$ cat src/rtl/hazard_ctrl.sv
// hazard_ctrl: pipeline hazard control unit.
// Drives the stage-register write enables and flushes. It inserts a one-cycle
// bubble on a load-use hazard and flushes IF/ID and ID/EX on a taken branch.
// It freezes the whole pipeline while a data-memory access is outstanding.
// It also keeps saturating counters of stall cycles and branch flushes.
module hazard_ctrl #(
    parameter int CNT_W = 32
) (
    input  logic             clk,
    input  logic             rst_n,
    input  logic [4:0]       id_rs1_addr,
    input  logic [4:0]       id_rs2_addr,
    input  logic             id_rs1_used,
    input  logic             id_rs2_used,
    input  logic [4:0]       ex_rd_addr,
    input  logic             ex_is_load,
    input  logic             ex_branch_taken,
    input  logic             mem_req,
    input  logic             mem_ack,
    output logic             pc_write,
    output logic             if_id_write,
    output logic             if_id_flush,
    output logic             id_ex_write,
    output logic             id_ex_flush,
    output logic             ex_mem_write,
    output logic [1:0]       state_o,
    output logic [CNT_W-1:0] stall_cycles,
    output logic [CNT_W-1:0] flush_count
);

    typedef enum logic [1:0] {
        RUN       = 2'd0,
        LU_BUBBLE = 2'd1,
        MEM_WAIT  = 2'd2
    } state_t;

    state_t state;
    state_t next_state;

    logic lu;
    logic lu_eff;
    logic mem_block;
    logic branch_act;

    // Detect a load in EX whose destination feeds an operand of the ID
    // instruction. x0 is hard-wired to zero and never creates a dependency.
    always_comb begin
        lu = ex_is_load && (ex_rd_addr != 5'd0) &&
             ((id_rs1_used && (id_rs1_addr == ex_rd_addr)) ||
              (id_rs2_used && (id_rs2_addr == ex_rd_addr)));
    end

    // Next-state and output decode. The mem-stall, branch and load-use
    // priority is shared by all states. In MEM_WAIT only mem_ack decides the
    // freeze, so the release cycle behaves like RUN. In LU_BUBBLE the hazard
    // is masked, which limits the bubble to a single cycle.
    always_comb begin
        next_state   = RUN;
        pc_write     = 1'b1;
        if_id_write  = 1'b1;
        if_id_flush  = 1'b0;
        id_ex_write  = 1'b1;
        id_ex_flush  = 1'b0;
        ex_mem_write = 1'b1;
        branch_act   = 1'b0;

        lu_eff = lu && (state != LU_BUBBLE);

        if (state == MEM_WAIT) begin
            mem_block = !mem_ack;
        end else begin
            mem_block = mem_req && !mem_ack;
        end

        if (mem_block) begin
            pc_write     = 1'b0;
            if_id_write  = 1'b0;
            id_ex_write  = 1'b0;
            ex_mem_write = 1'b0;
            next_state   = MEM_WAIT;
        end else if (ex_branch_taken) begin
            if_id_flush  = 1'b1;
            id_ex_flush  = 1'b1;
            branch_act   = 1'b1;
            next_state   = RUN;
        end else if (lu_eff) begin
            pc_write     = 1'b0;
            if_id_write  = 1'b0;
            id_ex_flush  = 1'b1;
            next_state   = LU_BUBBLE;
        end else begin
            next_state   = RUN;
        end

        if (!rst_n) begin
            pc_write     = 1'b0;
            if_id_write  = 1'b0;
            if_id_flush  = 1'b1;
            id_ex_write  = 1'b0;
            id_ex_flush  = 1'b1;
            ex_mem_write = 1'b0;
            branch_act   = 1'b0;
            next_state   = RUN;
        end
    end

    // State register; reset returns to RUN immediately, even mid-stall.
    always_ff @(posedge clk or negedge rst_n) begin
        if (!rst_n) begin
            state <= RUN;
        end else begin
            state <= next_state;
        end
    end

    // Saturating performance counters for stalled-PC cycles and branch flushes.
    always_ff @(posedge clk or negedge rst_n) begin
        if (!rst_n) begin
            stall_cycles <= '0;
            flush_count  <= '0;
        end else begin
            if (!pc_write && (stall_cycles != {CNT_W{1'b1}})) begin
                stall_cycles <= stall_cycles + {{(CNT_W-1){1'b0}}, 1'b1};
            end
            if (branch_act && (flush_count != {CNT_W{1'b1}})) begin
                flush_count <= flush_count + {{(CNT_W-1){1'b0}}, 1'b1};
            end
        end
    end

    assign state_o = state;

endmodule

$ cat config.mk
export PLATFORM = asap7
export DESIGN_NAME = hazard_ctrl
export DESIGN_NICKNAME = d
export VERILOG_FILES = /design/src/rtl/hazard_ctrl.sv
export SDC_FILE = /design/constraint.sdc
export NUM_CORES = 1
export LEC_CHECK = 0
export BUFFER_PORTS_ARGS = -buffer_cell BUFx2_ASAP7_75t_R
export CORE_ASPECT_RATIO = 0.9
export CORE_MARGIN = 0.5
export CORE_UTILIZATION = 55
export CORNER = BC
export DETAILED_ROUTE_END_ITERATION = 6
export HOLD_SLACK_MARGIN = 10.0
export PLACE_DENSITY = 0.86
export SLEW_MARGIN = 15
export SYNTH_ARGS = -nofsm -noshare
export SYNTH_HDL_FRONTEND = slang
export SYNTH_SLANG_ARGS = --single-unit
export TNS_END_PERCENT = 50
$ cat constraint.sdc
# times in ps, capacitances in fF
create_clock -name clk -period 600 [get_ports clk]
set_input_delay 90 -clock clk [delete_from_list [all_inputs] [get_ports clk]]
set_output_delay 90 -clock clk [all_outputs]
set_load 3 [all_outputs]
Yosys cells after proc, flatten, opt, wreduce, memory -nomap -nowiden. Index checks and enable logic that the tools add are counted.

Bits in registers: 66. Bits of input ports: 23. Output and inout bits: 72.

Add/sub/neg operators: 2. Eq/ne operators: 6. Muxes and demuxes: 19. Reductions and logical operators: 12.

Operators with widths (number): 32-bit by 1-bit adder with 32-bit output (second input constant) (2); 32-bit != test (second input constant) (2); 1-bit two-way mux (17); 5-bit equality test (2); 1-bit logical AND (8); 5-bit nonzero test (1); 2-bit two-way mux (2); 2-bit equality test (second input constant) (1); 1-bit zero test (2); 2-bit by 1-bit != test with 1-bit output (second input constant) (1); 1-bit logical OR (1).

Logic depth before layout (Yosys ltp).
Word-level depth: 11. Gate-level depth with buffers: 8. Gate-level depth less buffers: 7.

Worst setup path before layout. Ideal clock, no wire load.

Path kind: input-to-output. Start point: in ex_rd_addr[4]. End point: out pc_write. Data arrival time: 236.5 ps. Path slack: 273.5 ps. Stages: 7. Buffers on the path: 2. Cells stage by stage: OR5x1 -> OA211x2 -> AND2x2 -> AO21x1 -> BUFx2 -> INVx2 -> BUFx2.

Longest elaborated chain between the ends: 9.

RTL lines: start: declaration (RTL line 15) `input logic [4:0] ex_rd_addr,`; 5-bit equality test, on equally long branches (RTL line 49, 50); 1-bit logical AND, on equally long branches (RTL line 49, 50); 1-bit logical OR (RTL line 49) `((id_rs1_used && (id_rs1_addr == ex_rd_addr)) ||`; 1-bit logical AND (*) (RTL line 48) `lu = ex_is_load && (ex_rd_addr != 5'd0) &&`; 1-bit logical AND (*) (RTL line 67) `lu_eff = lu && (state != LU_BUBBLE);`; 1-bit two-way mux (*) (4 in series); end: declaration (RTL line 20) `output logic pc_write,`.

Every way passes the cells marked *; elsewhere a longest branch is shown, timed or not.

Final worst setup path.
Start point: in ex_rd_addr[4]. End point: out pc_write.

Longest elaborated chain between the ends: 9.

RTL lines: 5-bit equality test, on equally long branches (RTL line 49, 50); 1-bit logical AND, on equally long branches (RTL line 49, 50); 1-bit logical OR (RTL line 49); 1-bit logical AND (*) (RTL line 48); 1-bit logical AND (*) (RTL line 67); 1-bit two-way mux (*) (RTL line 86) `end else if (lu_eff) begin`; 1-bit two-way mux (*) (RTL line 81) `end else if (ex_branch_taken) begin`; 1-bit two-way mux (*) (RTL line 75) `if (mem_block) begin`; 1-bit two-way mux (*) (RTL line 95) `if (!rst_n) begin`.

Marks and branches as above.

==> impl_metrics.json <==
{
  "hp-class": "reg2reg",
  "p_int_uw": 304,
  "portBuffers": 94,
  "ctsHoldBuffers": 0,
  "synth_ff_type": "DFFASRHQNx1",
  "synth_area_per_cell_um2": 0.148,
  "switchingPower_uw": 177,
  "synth_seq_area_share_pct": 45.3,
  "synth_seq_cells": 66,
  "use_m2_pct": 24.0,
  "switching_share_pct": 36.8,
  "max_slew_margin_pct": 65.3,
  "critical_path_required_ps": 510,
  "ys_types": 36,
  "htreeDepth": 3,
  "crit_path_end_kind": "primary output",
  "crit_path_start_kind": "input pin",
  "layout-drive-gt1-share_pct": 35.8,
  "synth_common_cells": "INVx1 (77), DFFASRHQNx1 (66), XNOR2x2 (37), OR3x1 (24), OR4x1 (19)",
  "hold_viol": 0,
  "timing.setup.tns_ps": 0,
  "areaGrowthSynthToFinish_pct": 22.5,
  "seq_power_share_pct": 44.3,
  "critical_path_class": "in2out",
  "dieArea_um2": 121,
  "outcome": "completed",
  "fmaxAchievable_ghz": 2.74,
  "die_h_um": 10.5,
  "antennaDiodeCount": 0,
  "skew_ps": 4.49,
  "routabilityCongestion": 0.559,
  "ctsResizeCount": 0,
  "cp_slowest_stage_delay_ps": 32,
  "num_vias": 3932,
  "track_usage_pct": 10.4,
  "power_frac_clock_pct": 22.9,
  "clock-sinks": 66,
  "clk_pin_slew_ps": 23,
  "initial_core_util_pct": 55.8,
  "powerDensity_nw_per_um2": 7100,
  "drt-initial-drc-count": 101,
  "cp_max_fo": 28,
  "grt_pass1_vias": 3721,
  "globalRoutem4Util_pct": 3.38,
  "cts_buffers": 9,
  "cp_slowest_cell": "OR5x1",
  "rows": 35,
  "place_hpwl_um": 761,
  "p_leak_nw": 35.5,
  "cts_tree": "built",
  "synth_area_um2": 55.2,
  "min_period_ps": 365,
  "critPathMostFrequentCell": "BUFx2",
  "root_buffer": "BUFx2",
  "p_comb_share_pct": 32.8,
  "m3_usage_pct": 20.4,
  "ys_async_sr_fraction_pct": 100,
  "coreArea_um2": 99.0,
  "synth_top_cell_area_share_pct": 45.3,
  "clock_latency_ps": 46,
  "drt-pass1-iter-count": 2,
  "synth_area_leaders": "DFFASRHQNx1 (45%), XNOR2x2 (11%), INVx1 (6.1%), XNOR2x1 (5.1%), OR3x1 (3.8%)",
  "ir_worst_vdd_v": 0.00221,
  "die_x_um": 11.6,
  "maxCapViolCount": 0,
  "ys_warn_count": 1,
  "tightest_slew_ps": 111,
  "grt_max_degree": 44,
  "setup_viol": 0,
  "synth_cells": 373,
  "drc_errors": 0,
  "ant_nets": 0,
  "grt-ovfl-total": 0,
  "synth_most_common_cell": "INVx1",
  "slew_violations": 0,
  "yosysTopAreaCell": "DFFASRHQNx1",
  "worstPathArrival_ps": 275,
  "routed_wl_um": 988,
  "rsz0062_at_grt": "no",
  "clockBufferDepth": 2,
  "critical-path-top-delay-family": "buffers and inverters",
  "final_nets": 557,
  "path_cells": "BUFx2, OR5x1, OA211x2, AND2x2, AO21x1, BUFx3, INVx2, BUFx2",
  "grt_pass1_wl_um": 1660,
  "fin_crit_sh_pct": 60.9,
  "whs_ps": 39.9,
  "ios": 95,
  "vias_per_cell": 6.46,
  "worst-path-buf-inv": 4,
  "busiest_layer": "M2",
  "cts_setup_buffers": 0,
  "wl_per_cell_um": 1.62
}
==> power groups by stage <==
stage | Sequential, mW | Combinational, mW | Clock (mW)
floorplan | 0.212 | 0.114 | 0
global route | 0.215 | 0.164 | 0.116
finish | 0.213 | 0.158 | 0.110
CTS | 0.213 | 0.159 | 0.111
detailed placement | 0.217 | 0.158 | 0
global placement | 0.216 | 0.156 | 0
==> stage by stage <==
| stage | power [mW] | cells | utilization, % | area, um2 | setup slack [ps] |
|---|---|---|---|---|---|
| CTS | 0.482 | 609 | 68.3 | 67.6 | 237 |
| global route | 0.496 | 609 | 68.3 | 67.6 | 226 |
| finish | 0.481 | 609 | 68.3 | 67.6 | 235 |
| detailed placement | 0.375 | 593 | 66.8 | 66.1 | 237 |
| floorplan | 0.326 | 438 | - | 58.0 | 273 |
| global placement | 0.372 | 593 | 66.8 | 66.1 | 239 |
==> final timing paths <==
| path | start | to | slack, ps | cells after the start |
|---|---|---|---|---|
| min in group asynchronous | rst_n | flush_count[17] | 52 | 1 |
| setup / recovery | ex_rd_addr[4] | pc_write | 235 | 8 |
| hold / removal | stall_cycles[31] | stall_cycles[31] | 40 | 1 |
| max in group asynchronous | rst_n | flush_count[14] | 455 | 2 |
| hold reg to reg | stall_cycles[31] | stall_cycles[31] | 40 | 1 |
| setup reg to reg | stall_cycles[3] | stall_cycles[23] | 330 | 6 |
==> flip-flops by register name (all words and copies together) (netlist names) <==
| signal | flops |
|---|---|
| state_o | 2 |
| flush_count | 32 |
| stall_cycles | 32 |
==> layout make-up <==
cell class | instances | area [um2]
inverters | 78 | 3.43
repair buffers | 96 | 7.03
clock buffers | 13 | 1.27
flip-flops and latches | 66 | 25.0
tie cells | 66 | 2.89
clock inverters | 3 | 0.248
well taps | 70 | 2.04
fillers | 495 | 31.4
multi-input cells | 217 | 25.7
==> cell usage in the layout (no fill, tap or decap), types with 3 or more instances in the layout <==
master	instances
OA21x2	7
XNOR2x2	37
OR3x1	24
NOR3x1	7
TIEHIx1	66
AO21x1	3
DFFASRHQNx1	66
OAI21x1	5
NAND2x1	5
OR4x1	19
XNOR2x1	16
AOI21x1	10
NOR2x1	14
AND4x1	9
OA211x2	5
OR2x2	9
AND3x1	10
OR5x1	10
AND2x2	10
BUFx2	105
AND3x2	3
INVx1	77
==> routing by layer <==
| metal | wire, um | up-vias |
|---|---|---|
| M1 | - | 1453 |
| M4 | 118 | 62 |
| M3 | 488 | 291 |
| M2 | 345 | 2126 |
| M7 | 0 | - |
| M6 | 0 | 0 |
| M5 | 36 | 0 |
==> cells by family after synthesis <==
family	synth area share, %
compound gates	7.16
xor+xnor	15.8
buf+inv	8.00
flops	45.3
other cells	0.0792
simple gates	23.6
==> worst register-to-register path, delay by kind of cell, from the launching register on <==
kind | cells | stage delay [ps]
simple gates | 5 | 180
flops | 1 | 54
xor+xnor | 1 | 23
Power figures use the tool's default switching activity.
